`src/rtl/kestrel_bus_pkg.sv`:
```
// Shared definitions for the Kestrel 16-bit Wishbone bus fabric.
// Holds the decoder FSM state encoding, the fill pattern returned for
// faulting accesses, and the default device IDs of the standard
// peripheral set.
package kestrel_bus_pkg;

    typedef enum logic [1:0] {
        ST_IDLE = 2'd0,
        ST_BUSY = 2'd1,
        ST_RESP = 2'd2
    } bus_state_e;

    // Low byte of the fill word; decodes as an illegal instruction so a
    // fetch from a faulting address traps instead of executing garbage.
    localparam logic [7:0] FILL_LO = 8'hEE;

    localparam logic [3:0] RAM_ID  = 4'h0;
    localparam logic [3:0] GPIA_ID = 4'h1;
    localparam logic [3:0] KIA_ID  = 4'h2;
    localparam logic [3:0] ROM_ID  = 4'hF;

endpackage

```
`src/rtl/wb_ack_watchdog.sv`:
```
// Acknowledge watchdog: counts cycles a bus transfer has been waiting
// and flags expiry on the TMO-th waiting cycle.
// Ports:
//   clk_i     system clock
//   reset_i   asynchronous active-low reset
//   start_i   a transfer is waiting for ack this cycle (count it)
//   clr_i     return the counter to zero (idle, ack or abort)
//   expire_o  this waiting cycle is the last one allowed
module wb_ack_watchdog #(
    parameter int TMO = 255
) (
    input  logic clk_i,
    input  logic reset_i,
    input  logic start_i,
    input  logic clr_i,
    output logic expire_o
);

    localparam logic [15:0] LAST = 16'(TMO - 1);

    logic [15:0] cnt_q, cnt_d;

    assign expire_o = start_i && (cnt_q == LAST);

    always_comb begin
        cnt_d = cnt_q;
        // Expiry rearms the counter so the next transfer starts from zero.
        if (clr_i || expire_o) begin
            cnt_d = '0;
        end else if (start_i) begin
            cnt_d = cnt_q + 16'd1;
        end
    end

    always_ff @(posedge clk_i or negedge reset_i) begin
        if (!reset_i) begin
            cnt_q <= '0;
        end else begin
            cnt_q <= cnt_d;
        end
    end

endmodule

```
`src/rtl/wb_addr_decoder.sv`:
```
// Wishbone address decoder and response multiplexer.
// Decodes m_adr_i[FLSB +: FBITS] against per-slave IDs, routes cyc/stb
// to the selected slave and muxes its ack/data back. Unclaimed addresses
// and ack timeouts get a one-cycle error response with a fill word, and
// the first such fault is held in a sticky capture register.
// Ports:
//   clk_i, reset_i          clock, asynchronous active-low reset
//   m_adr_i/m_cyc_i/m_stb_i master request
//   m_dat_o/m_ack_o/m_err_o master response
//   s_cyc_o/s_stb_o         per-slave cycle/strobe
//   s_ack_i/s_dat_i         per-slave acknowledge and read data
//   err_valid_o/err_tmo_o/err_adr_o  sticky fault capture
//   err_clr_i               one-cycle clear of the fault capture
module wb_addr_decoder
    import kestrel_bus_pkg::*;
#(
    parameter int                         NSLAVES = 4,
    parameter int                         FBITS   = 4,
    parameter int                         FLSB    = 56,
    parameter logic [NSLAVES*FBITS-1:0]   IDS     = {ROM_ID, KIA_ID, GPIA_ID, RAM_ID},
    parameter int                         TMO     = 255,
    parameter int                         DW      = 16
) (
    input  logic                    clk_i,
    input  logic                    reset_i,
    input  logic [63:1]             m_adr_i,
    input  logic                    m_cyc_i,
    input  logic                    m_stb_i,
    output logic [DW-1:0]           m_dat_o,
    output logic                    m_ack_o,
    output logic                    m_err_o,
    output logic [NSLAVES-1:0]      s_cyc_o,
    output logic [NSLAVES-1:0]      s_stb_o,
    input  logic [NSLAVES-1:0]      s_ack_i,
    input  logic [NSLAVES*DW-1:0]   s_dat_i,
    output logic                    err_valid_o,
    output logic                    err_tmo_o,
    output logic [63:1]             err_adr_o,
    input  logic                    err_clr_i
);

    localparam int SW = (NSLAVES > 1) ? $clog2(NSLAVES) : 1;

    bus_state_e    state_q, state_d;
    logic [SW-1:0] sel_q, sel_d;
    logic [63:1]   fill_q, fill_d;
    logic          tmo_q, tmo_d;
    logic          err_valid_q, err_valid_d;
    logic          err_tmo_q, err_tmo_d;
    logic [63:1]   err_adr_q, err_adr_d;

    logic [FBITS-1:0] field;
    logic             hit;
    logic [SW-1:0]    hit_idx;
    logic             req;
    logic             wd_start, wd_clr, wd_expire;

    assign field = m_adr_i[FLSB +: FBITS];
    assign req   = m_cyc_i && m_stb_i;

    // Scan from the top so the lowest matching index is the one kept.
    always_comb begin
        hit     = 1'b0;
        hit_idx = '0;
        for (int k = NSLAVES - 1; k >= 0; k--) begin
            if (field == IDS[k*FBITS +: FBITS]) begin
                hit     = 1'b1;
                hit_idx = SW'(k);
            end
        end
    end

    wb_ack_watchdog #(
        .TMO (TMO)
    ) u_watchdog (
        .clk_i    (clk_i),
        .reset_i  (reset_i),
        .start_i  (wd_start),
        .clr_i    (wd_clr),
        .expire_o (wd_expire)
    );

    always_comb begin
        state_d  = state_q;
        sel_d    = sel_q;
        fill_d   = fill_q;
        tmo_d    = tmo_q;
        wd_start = 1'b0;
        wd_clr   = 1'b1;
        s_cyc_o  = '0;
        s_stb_o  = '0;
        m_ack_o  = 1'b0;
        m_err_o  = 1'b0;
        m_dat_o  = '0;

        case (state_q)
            ST_IDLE: begin
                if (req) begin
                    // Address is kept for both fault kinds (unclaimed and timeout).
                    fill_d = m_adr_i;
                    if (hit) begin
                        sel_d   = hit_idx;
                        state_d = ST_BUSY;
                    end else begin
                        tmo_d   = 1'b0;
                        state_d = ST_RESP;
                    end
                end
            end
            ST_BUSY: begin
                s_cyc_o[sel_q] = m_cyc_i;
                s_stb_o[sel_q] = m_stb_i;
                m_ack_o        = s_ack_i[sel_q];
                m_dat_o        = s_dat_i[int'(sel_q)*DW +: DW];
                if (s_ack_i[sel_q]) begin
                    state_d = ST_IDLE;
                end else if (!req) begin
                    state_d = ST_IDLE;
                end else begin
                    wd_clr   = 1'b0;
                    wd_start = 1'b1;
                    if (wd_expire) begin
                        tmo_d   = 1'b1;
                        state_d = ST_RESP;
                    end
                end
            end
            ST_RESP: begin
                m_ack_o = 1'b1;
                m_err_o = 1'b1;
                m_dat_o = DW'({fill_q[63:56], FILL_LO});
                state_d = ST_IDLE;
            end
            default: state_d = ST_IDLE;
        endcase
    end

    // A capture in the same cycle as a clear overrides the clear.
    always_comb begin
        err_valid_d = err_valid_q;
        err_tmo_d   = err_tmo_q;
        err_adr_d   = err_adr_q;
        if (err_clr_i) begin
            err_valid_d = 1'b0;
        end
        if ((state_d == ST_RESP) && (!err_valid_q || err_clr_i)) begin
            err_valid_d = 1'b1;
            err_tmo_d   = tmo_d;
            err_adr_d   = fill_d;
        end
    end

    always_ff @(posedge clk_i or negedge reset_i) begin
        if (!reset_i) begin
            state_q     <= ST_IDLE;
            sel_q       <= '0;
            fill_q      <= '0;
            tmo_q       <= 1'b0;
            err_valid_q <= 1'b0;
            err_tmo_q   <= 1'b0;
            err_adr_q   <= '0;
        end else begin
            state_q     <= state_d;
            sel_q       <= sel_d;
            fill_q      <= fill_d;
            tmo_q       <= tmo_d;
            err_valid_q <= err_valid_d;
            err_tmo_q   <= err_tmo_d;
            err_adr_q   <= err_adr_d;
        end
    end

    assign err_valid_o = err_valid_q;
    assign err_tmo_o   = err_tmo_q;
    assign err_adr_o   = err_adr_q;

endmodule

```
`config.mk`:
```
export PLATFORM = asap7
export DESIGN_NAME = wb_addr_decoder
export DESIGN_NICKNAME = d
export VERILOG_FILES = /design/src/rtl/kestrel_bus_pkg.sv /design/src/rtl/wb_ack_watchdog.sv /design/src/rtl/wb_addr_decoder.sv
export SDC_FILE = /design/constraint.sdc
export NUM_CORES = 1
export LEC_CHECK = 0
export BUFFER_PORTS_ARGS = -buffer_cell BUFx2_ASAP7_75t_R
export CORE_MARGIN = 1.2
export CORE_UTILIZATION = 35
export CORNER = BC
export CTS_CLUSTER_DIAMETER = 8
export DETAILED_ROUTE_END_ITERATION = 12
export GPL_ROUTABILITY_DRIVEN = 0
export GPL_TIMING_DRIVEN = 0
export RECOVER_POWER = 25
export SLEW_MARGIN = 20
export SYNTH_ARGS = -nofsm -noshare
export SYNTH_HDL_FRONTEND = slang
export SYNTH_SLANG_ARGS = --single-unit
export TNS_END_PERCENT = 50
```
`constraint.sdc`:
```
# times in ps, capacitances in fF
create_clock -name clk_i -period 643 [get_ports clk_i]
set_clock_uncertainty 15 [all_clocks]
set_input_delay 32.15 -clock clk_i [delete_from_list [all_inputs] [get_ports clk_i]]
set_output_delay 32.15 -clock clk_i [all_outputs]
set_load 2 [all_outputs]
```
==> results of run 1 <==
[cells in the mapped netlist]
master and number:
BUFx3 2, OR2x2 9, BUFx2 60, BUFx6f 8, OR4x1 4, AOI211x1 1
NAND2x1 103, OA211x2 20, AND4x1 9, AO21x1 157, AND2x4 1, NOR2x1 6
DFFASRHQNx1 148, AND3x2 1, OR5x1 2, OR4x2 1, OR3x1 76, TIEHIx1 1
INVx1 211, OA21x2 4, AO222x2 2, OAI21x1 75, OR2x4 1, XOR2x2 3
NAND3x1 1, AO32x1 1, AND2x2 88, NOR3x1 1, OR3x4 4, AND3x1 14
[cell type report]
cell class	instances	area (sq um)	area share
well taps	138	4.02	0.0239
repair buffers	365	26.6	0.158
clock inverters	10	1.11	0.00659
inverters	211	9.23	0.0549
multi-input cells	584	55.1	0.328
plain buffers	70	5.72	0.0340
flip-flops and latches	148	56.1	0.333
tie cells	148	6.47	0.0385
clock buffers	21	3.82	0.0227
[power breakdown]
group | leakage (nW) | switching (mW) | total (mW) | internal [mW]
registers | 16.6 | 0.0159 | 0.345 | 0.329
clock network | 4.25 | 0.145 | 0.318 | 0.173
logic | 67.5 | 0.152 | 0.286 | 0.134
total | 88.4 | 0.313 | 0.948 | 0.636
[kinds of logic after synthesis]
logic type,Yosys count,synth area share
AO/OA/AOI/OAI,260,0.205
AND/OR/NAND/NOR,321,0.228
buffers and inverters,281,0.118
XOR/XNOR,3,0.00381
flip-flops,148,0.444
other,1,0.000347
[how the worst max path moves through the flow]
stage,endpoint,startpoint,slack (ps),cells after the start
2_1_floorplan,u_watchdog.cnt_q[14],u_watchdog.cnt_q[0],401,6
3_3_place_gp,m_dat_o[0],sel_q[0],374,7
3_5_place_dp,m_dat_o[0],sel_q[0],376,7
4_1_cts,m_dat_o[0],sel_q[0],304,7
5_1_grt,m_dat_o[0],sel_q[0],294,7
6_report,m_dat_o[0],sel_q[0],306,7
[sequential cells by signal, indices dropped and copies added (netlist names)]
name / count
err_valid_o: 1
sel_q: 2
err_tmo_o: 1
u_watchdog.cnt_q: 16
state_q: 2
err_adr_o: 63
fill_q: 63
[layer usage]
metal,wire [um],global-route usage
M2,1260,0.189
M3,1550,0.174
M4,316,0.0340
M5,95,0.0227
M6,0,0
M7,0,0
[worst register-to-register path: stages (launching register included)]
cell         delay [ps]
DFFASRHQNx1          57
AND4x1               34
BUFx2                31
BUFx2                28
AND2x2               21
AO21x1               19
OR3x1                22
OAI21x1               9
==> flow_metrics.env, run 1 <==
export IMPL_synthTopCellsByArea="DFFASRHQNx1 (44%), AO21x1 (11%), INVx1 (7.3%), NAND2x1 (7.1%), OAI21x1 (6.9%)"
export IMPL_synth_seq_cells=148
export IMPL_fmax_ghz=2.97
export IMPL_ys_types=30
export IMPL_finalHoldViolCount=0
export IMPL_syn_area_sq_um=126
export IMPL_period_share=0.524
export IMPL_cp_start_kind="register"
export IMPL_wl_per_cell_um=1.90
export IMPL_min_to="fill_q[47]"
export IMPL_syn_to_final_growth_pct=33.3
export IMPL_final_cell_mix="BUFx2 (427), INVx1 (211), AO21x1 (157), DFFASRHQNx1 (148), TIEHIx1 (148)"
export IMPL_ctsResizeCount=0
export IMPL_arrival_ps=290
export IMPL_drt_iter0_markers=116
export IMPL_clk_pin_slew_ps=12
export IMPL_clkSinkCount=148
export IMPL_ant_nets=0
export IMPL_die_h_um=21.4
export IMPL_synth_avg_cell_area_sq_um=0.124
export IMPL_cp_data_required_time_ps=596
export IMPL_die_w_um=21.4
export IMPL_vias=10400
export IMPL_place_area_sq_um=154
export IMPL_core_sq_um=352
export IMPL_hpwlAfterDp_mm=2.41
export IMPL_wl_mm=3.22
export IMPL_cts_buffer_depth=2
export IMPL_power_leakage_nw=88.4
export IMPL_reg2reg_depth=7
export IMPL_ff2ff_setup_slack_ps=390
export IMPL_slowest_delay_ps=54
export IMPL_final_cells=1695
export IMPL_hold_start="m_adr_i[47]"
export IMPL_io_pins=227
export IMPL_synth_area_leader_cell="DFFASRHQNx1"
export IMPL_rows=69
export IMPL_drc_errors=0
export IMPL_grt_max_degree=46
export IMPL_syn_inst=1014
export IMPL_final_max_slew_viol_count=0
export IMPL_diodes=0
export IMPL_vias_per_cell=6.13
export IMPL_worstPathMaxFanout=10
export IMPL_htree_num_levels=4
export IMPL_reg2reg_from="state_q[1]"
export IMPL_status="finished clean"
export IMPL_groute_usage_overall=0.0859
export IMPL_rsz0062_at_grt="false"
export IMPL_setup_viol=0
export IMPL_fin_total_pwr_uw=948
export IMPL_ys_warn_count=1
export IMPL_firstDrtPassIters=4
export IMPL_cts_buffers=17
export IMPL_nets=1681
export IMPL_grt_overflow=0
export IMPL_max_cap_violations=0
export IMPL_cts_hold_buf=136
export IMPL_numPortBuffers=226
export IMPL_dieArea_sq_um=458
export IMPL_hold_depth=6
export IMPL_final_common_cell="BUFx2"
export IMPL_period_needed_ps=337
export IMPL_root_buffer="BUFx4"
export IMPL_cp_common_cell="BUFx2"
export IMPL_cts_tree="built"
export IMPL_crit_buf_inv=4
export IMPL_postCtsSetupBuffers=0
export IMPL_grt_pass1_wl_mm=5.06
export IMPL_drive_above_1_share=0.385
export IMPL_r2r_end="err_adr_o[53]"
export IMPL_hp_class="in -> reg"
export IMPL_n_fill_cell=1985
export IMPL_start_util=0.358
export IMPL_post_place_ws_ps=376
export IMPL_ys_seq_area_frac=0.444
export IMPL_setup_ws_ps=306
export IMPL_clock_latency_ps=63
export IMPL_whs_ps=3.35
export IMPL_relSlewSlack=0.482
export IMPL_final_util=0.478
export IMPL_synth_top_area_frac=0.444
export IMPL_cpLargestDelayFamily="buffers and inverters"
export IMPL_power_density_mw_per_mm2=5640
export IMPL_worstPathCellList="BUFx2, BUFx2, BUFx2, AND2x2, AO21x1, OA211x2, BUFx2"
export IMPL_tns_ps=0
export IMPL_crit_path_end_kind="output port"
export IMPL_cp_slowest_cell="DFFASRHQNx1"
export IMPL_fin_area_sq_um=168
export IMPL_placed_cells=1528
export IMPL_ir_drop_v=0.00195
export IMPL_grt_pass1_vias=9871
export IMPL_tightest_slew_ps=166
export IMPL_crit_type="reg -> out"
No activity file was read; power rests on OpenSTA's default activity.
==> inputs of run 2 (changes only) <==
clock period = 290 ps   (was 643 ps; I/O delays follow)
==> run 2 against run 1 <==
Compared with the run above:
- critical path type unchanged
- first-iteration DRC count grew 18%
- largest power group unchanged
- sequential share of layout area decreased by 1.2 points
- cell area grew 3.8%
==> flow_metrics.env, run 2 (synthesis results as in run 1) <==
export IMPL_dieArea_sq_um=458
export IMPL_cp_start_kind="register"
export IMPL_cts_buffer_depth=2
export IMPL_setup_viol=0
export IMPL_placed_cells=1528
export IMPL_crit_type="reg -> out"
export IMPL_ant_nets=0
export IMPL_rsz0062_at_grt="false"
export IMPL_grt_use_m4=0.0329
export IMPL_final_cells=1776
export IMPL_ir_drop_v=0.00435
export IMPL_rows=69
export IMPL_syn_to_final_growth_pct=38.3
export IMPL_tightest_slew_ps=165
export IMPL_tns_ps=0
export IMPL_core_sq_um=352
export IMPL_drt_iter0_markers=137
export IMPL_hp_class="in -> async"
export IMPL_vias_per_cell=6.04
export IMPL_die_w_um=21.4
export IMPL_grtUsagem2=0.191
export IMPL_grt_max_degree=46
export IMPL_grt_util_m3=0.180
export IMPL_ff2ff_setup_slack_ps=35
export IMPL_io_pins=227
export IMPL_arrival_ps=249
export IMPL_power_density_mw_per_mm2=12200
export IMPL_max_cap_violations=0
export IMPL_period_needed_ps=279
export IMPL_numPortBuffers=226
export IMPL_grt_pass1_wl_mm=5.19
export IMPL_clock_latency_ps=63
export IMPL_final_cell_mix="BUFx2 (500), INVx1 (211), AO21x1 (157), DFFASRHQNx1 (148), TIEHIx1 (148)"
export IMPL_diodes=0
export IMPL_period_share=0.961
export IMPL_power_leakage_nw=92.8
export IMPL_root_buffer="BUFx4"
export IMPL_nets=1762
export IMPL_clk_pin_slew_ps=12
export IMPL_clkSinkCount=148
export IMPL_cts_tree="built"
export IMPL_reg2reg_depth=7
export IMPL_drc_errors=0
export IMPL_cts_buffers=17
export IMPL_reg2reg_from="state_q[1]"
export IMPL_drive_above_1_share=0.416
export IMPL_r2r_end="err_adr_o[51]"
export IMPL_firstDrtPassIters=4
export IMPL_status="finished clean"
export IMPL_hpwlAfterDp_mm=2.41
export IMPL_vias=10700
export IMPL_finalHoldViolCount=0
export IMPL_wl_per_cell_um=1.85
export IMPL_fmax_ghz=3.59
export IMPL_top_usage_layer="M2"
export IMPL_die_h_um=21.4
export IMPL_crit_path_end_kind="output port"
export IMPL_final_common_cell="BUFx2"
export IMPL_final_max_slew_viol_count=0
export IMPL_relSlewSlack=0.483
export IMPL_grt_pass1_vias=10300
export IMPL_cp_data_required_time_ps=261
export IMPL_htree_num_levels=4
export IMPL_groute_usage_overall=0.0875
export IMPL_grt_overflow=0
export IMPL_worstPathMaxFanout=11
export IMPL_wl_mm=3.28
export IMPL_start_util=0.358
[run 2: changes by cell type in the layout (fill, tap and decap cells not counted)]
cell     previous run  this run
BUFx2             427       500
BUFx3               2         6
BUFx6f              8        12
NAND2x1           103       102
NAND2x2             0         1
[run 2: per-layer routing]
layer | part of all wire | wire length [um]
M7 | 0 | 0
M6 | 0.00030 | 1
M5 | 0.028 | 93
M4 | 0.096 | 315
M3 | 0.49 | 1610
M2 | 0.38 | 1260
[run 2: worst max-delay path by stage]
stage	from	end	slack (ps)	depth (start not counted)
after floorplan	u_watchdog.cnt_q[0]	u_watchdog.cnt_q[14]	48	6
after global placement	sel_q[0]	m_dat_o[0]	39	7
after detailed placement	state_q[1]	err_adr_o[53]	41	7
after CTS	sel_q[0]	m_dat_o[10]	0.8	7
after global routing	sel_q[0]	m_dat_o[11]	0.8	7
final	sel_q[0]	m_dat_o[1]	11	8
[run 2: stage by stage]
step | hold WS, ps | power, mW | utilization | setup WS (ps) | area, sq um
floorplan | -17.4 | 1.20 | - | 48.0 | 133
global placement | 16.6 | 1.37 | 0.435 | 38.6 | 153
detailed placement | 6.86 | 1.38 | 0.438 | 40.6 | 154
CTS | 0.671 | 2.15 | 0.497 | 0.791 | 175
global route | 2.29 | 2.21 | 0.496 | 0.775 | 175
finish | 4.35 | 2.13 | 0.496 | 11.3 | 175
[run 2: repair_timing]
item / in CTS / in global routing
resized for setup: 10 / 2
setup buffers: 3 / 1
hold buffers: 214 / 0
endpoints found under the setup margin: 18 / 16
hold endpoints to repair: 219 / 0
[run 2: cell type report]
class,count,area (sq um)
inverter,211,9.23
clock buffer,21,3.82
timing repair buffer,447,32.7
tie,148,6.47
multi-input combinational,584,55.2
tap,138,4.02
clock inverter,10,1.11
fill,1953,178
buffer,69,5.93
sequential,148,56.1
[run 2: report_power, final]
| part | switching, mW | internal [mW] | total (mW) |
|---|---|---|---|
| clock network | 0.321 | 0.383 | 0.705 |
| logic | 0.344 | 0.316 | 0.660 |
| registers | 0.0354 | 0.730 | 0.765 |
[run 2: worst max-delay path, cell delays in order, from the launching register on]
cell,delay (ps)
DFFASRHQNx1,51
BUFx6f,21
BUFx3,20
AND2x2,18
AO21x1,15
AND2x2,13
AO21x1,16
AO21x1,14
BUFx2,16
==> inputs of run 3 (changes only) <==
ABC_AREA = 1   (was unset)
==> run 3 against run 2 <==
Compared with the run above:
- the flow now finishes with violations (hold timing)
- sequential cell count is the same
- maximum frequency shrank 0.53%
- core utilization grew 1.3 points
- worst hold slack lost 4.6 ps
- power grew 32%
- die area grew 4.1%
- highest routed layer is now M5
==> flow_metrics.env, run 3 <==
export IMPL_n_fill_cell=1817
export IMPL_dieArea_sq_um=476
export IMPL_cp_start_kind="register"
export IMPL_cp_common_cell="BUFx2"
export IMPL_io_pins=227
export IMPL_rsz0062_at_grt="false"
export IMPL_synthTopCellsByArea="DFFASRHQNx1 (42%), NAND3x2 (13%), NAND2x2 (7.1%), NOR2x1 (6.2%), OAI21x1 (5.9%)"
export IMPL_reg2reg_from="state_q[1]"
export IMPL_final_cell_mix="BUFx2 (572), DFFASRHQNx1 (148), TIEHIx1 (148), INVx1 (90), NOR2x1 (90)"
export IMPL_synth_top_area_frac=0.425
export IMPL_top_layer="M5"
export IMPL_syn_to_final_growth_pct=42.7
export IMPL_clock_latency_ps=64
export IMPL_wl_per_cell_um=1.94
export IMPL_r2r_end="err_adr_o[28]"
export IMPL_seq_area_sq_um=56.1
export IMPL_violations="hold timing"
export IMPL_relSlewSlack=0.231
export IMPL_arrival_ps=251
export IMPL_cts_tree="built"
export IMPL_setup_ws_ps=9.80
export IMPL_grt_overflow=0
export IMPL_power_density_mw_per_mm2=14900
export IMPL_setup_viol=0
export IMPL_synth_area_leader_cell="DFFASRHQNx1"
export IMPL_yosysMostFrequentCell="DFFASRHQNx1"
export IMPL_max_cap_violations=0
export IMPL_slowest_delay_ps=39
export IMPL_period_needed_ps=280
export IMPL_finalHoldViolCount=1
export IMPL_grt_max_degree=59
export IMPL_clkSinkCount=148
export IMPL_synthSimpleGateAreaFrac=0.315
export IMPL_drive_above_1_share=0.554
export IMPL_synth_seq_cells=148
export IMPL_synth_comb_area_leader="simple AND/OR/NAND/NOR gates"
export IMPL_vias_per_cell=6.07
export IMPL_drc_errors=0
export IMPL_ys_types=35
export IMPL_synthFlopType="DFFASRHQNx1"
export IMPL_power_leakage_nw=100
export IMPL_ys_seq_area_frac=0.425
export IMPL_nets=1647
export IMPL_crit_type="reg -> out"
export IMPL_reg2reg_depth=10
export IMPL_dr_wl_m4_um=212
export IMPL_synth_fa_ha_area_frac=0
export IMPL_wl_mm=3.22
export IMPL_cpLargestDelayFamily="buffers and inverters"
export IMPL_groute_usage_overall=0.0817
export IMPL_die_h_um=21.8
export IMPL_cts_buffer_depth=2
export IMPL_crit_cells=7
export IMPL_die_w_um=21.8
export IMPL_synth_avg_cell_area_sq_um=0.167
export IMPL_syn_inst=790
export IMPL_diodes=0
export IMPL_ir_drop_v=0.00451
export IMPL_worstPathMaxFanout=10
export IMPL_fmax_ghz=3.57
export IMPL_ant_nets=0
export IMPL_final_common_cell="BUFx2"
export IMPL_core_sq_um=371
export IMPL_firstDrtPassIters=6
export IMPL_ys_warn_count=1
export IMPL_wl_m2_mm=1.24
export IMPL_synthArstFlopShare=1.00
export IMPL_post_place_ws_ps=42.6
export IMPL_rows=71
export IMPL_crit_buf_inv=3
export IMPL_cts_buffers=17
export IMPL_cp_slowest_cell="DFFASRHQNx1"
export IMPL_cp_data_required_time_ps=261
export IMPL_drt_iter0_markers=137
export IMPL_tns_ps=0
export IMPL_grt_pass1_vias=9610
export IMPL_synth_compound_area_share=0.174
export IMPL_synth_xor_area_frac=0.00243
export IMPL_multi_input_area_sq_um=65.1
export IMPL_dr_wl_m3_mm=1.60
export IMPL_hpwlAfterDp_mm=2.21
export IMPL_synth_common_cells="DFFASRHQNx1 (148), NOR2x1 (93), INVx1 (91)"
export IMPL_period_share=0.966
export IMPL_final_max_slew_viol_count=0
export IMPL_hp_class="in -> async"
export IMPL_crit_path_end_kind="output port"
export IMPL_tightest_slew_ps=246
export IMPL_grt_pass1_wl_mm=5.00
export IMPL_worstPathCellList="BUFx3, AND2x2, BUFx2, AO22x1, OA21x2, AO21x1, BUFx2"
export IMPL_clk_pin_slew_ps=12
export IMPL_ff2ff_setup_slack_ps=29
export IMPL_root_buffer="BUFx4"
export IMPL_status="finished with violations"
export IMPL_syn_area_sq_um=132
export IMPL_final_util=0.509
export IMPL_htree_num_levels=4
export IMPL_vias=10100
export IMPL_numPortBuffers=226
export IMPL_start_util=0.356
export IMPL_whs_ps=-0.261
-- run 3: cell types whose count changed in the layout (fill, tap and decap cells not counted), sizes merged, moves of 65 or more --
cell	change
AO21	-73
AND2	-76
NOR2	+91
NAND3	+65
OR3	-80
INV	-112
BUF	+87
-- run 3: metal layers --
| metal | up-vias | track usage |
|---|---|---|
| M1 | 3809 | - |
| M7 | - | 0 |
| M4 | 178 | 0.0266 |
| M6 | 0 | 0 |
| M5 | 0 | 0.0284 |
| M2 | 5625 | 0.181 |
| M3 | 497 | 0.164 |
-- run 3: layout make-up --
| type | count | area share |
|---|---|---|
| multi-input cells | 495 | 0.345 |
| flip-flops and latches | 148 | 0.298 |
| repair buffers | 555 | 0.215 |
| plain buffers | 50 | 0.0354 |
| tie cells | 148 | 0.0343 |
| inverters | 96 | 0.0232 |
| well taps | 142 | 0.0220 |
| clock buffers | 19 | 0.0200 |
| clock inverters | 13 | 0.00742 |
-- run 3: power breakdown --
part | leakage [nW] | total [mW] | switching [mW] | internal [mW]
combinational | 79.1 | 1.18 | 0.650 | 0.528
clock | 4.50 | 0.738 | 0.344 | 0.394
sequential | 16.5 | 0.890 | 0.0578 | 0.832
total | 100 | 2.81 | 1.05 | 1.75
-- run 3: kinds of logic after synthesis --
group | after synthesis
buffers and inverters | 146
XOR/XNOR | 2
AO/OA/AOI/OAI | 213
AND/OR/NAND/NOR | 280
flip-flops | 148
other | 1
-- run 3: worst min-delay path, cell delays in order --
cell	delay, ps
BUFx2	10
BUFx2	11
BUFx4	16
BUFx2	57
-- run 3: per-stage QoR --
step / hold slack, ps / total power [mW] / std cells / cell area [sq um]
final: -0.261 / 2.81 / 1666 / 189
after global routing: -0.194 / 2.91 / 1666 / 189
after CTS: -22.4 / 2.80 / 1608 / 185
after detailed placement: 15.8 / 1.94 / 1307 / 160
after global placement: 19.2 / 1.93 / 1305 / 159
after floorplan: -17.4 / 1.68 / 937 / 139
-- run 3: repair_timing --
item / in CTS / in global routing
endpoints found under the setup margin: 5 / 7
setup buffers: 0 / 0
hold buffers: 269 / 58
hold endpoints to repair: 224 / 37
pin swaps: 0 / 0
gates resized for setup: 1 / 5
-- run 3: how the worst max path moves through the flow --
stage,endpoint,start
2_1_floorplan,err_adr_o[1],state_q[1]
3_3_place_gp,err_adr_o[29],state_q[1]
3_5_place_dp,err_adr_o[29],state_q[1]
4_1_cts,m_dat_o[14],sel_q[0]
5_1_grt,m_dat_o[14],sel_q[1]
6_report,m_dat_o[14],sel_q[1]
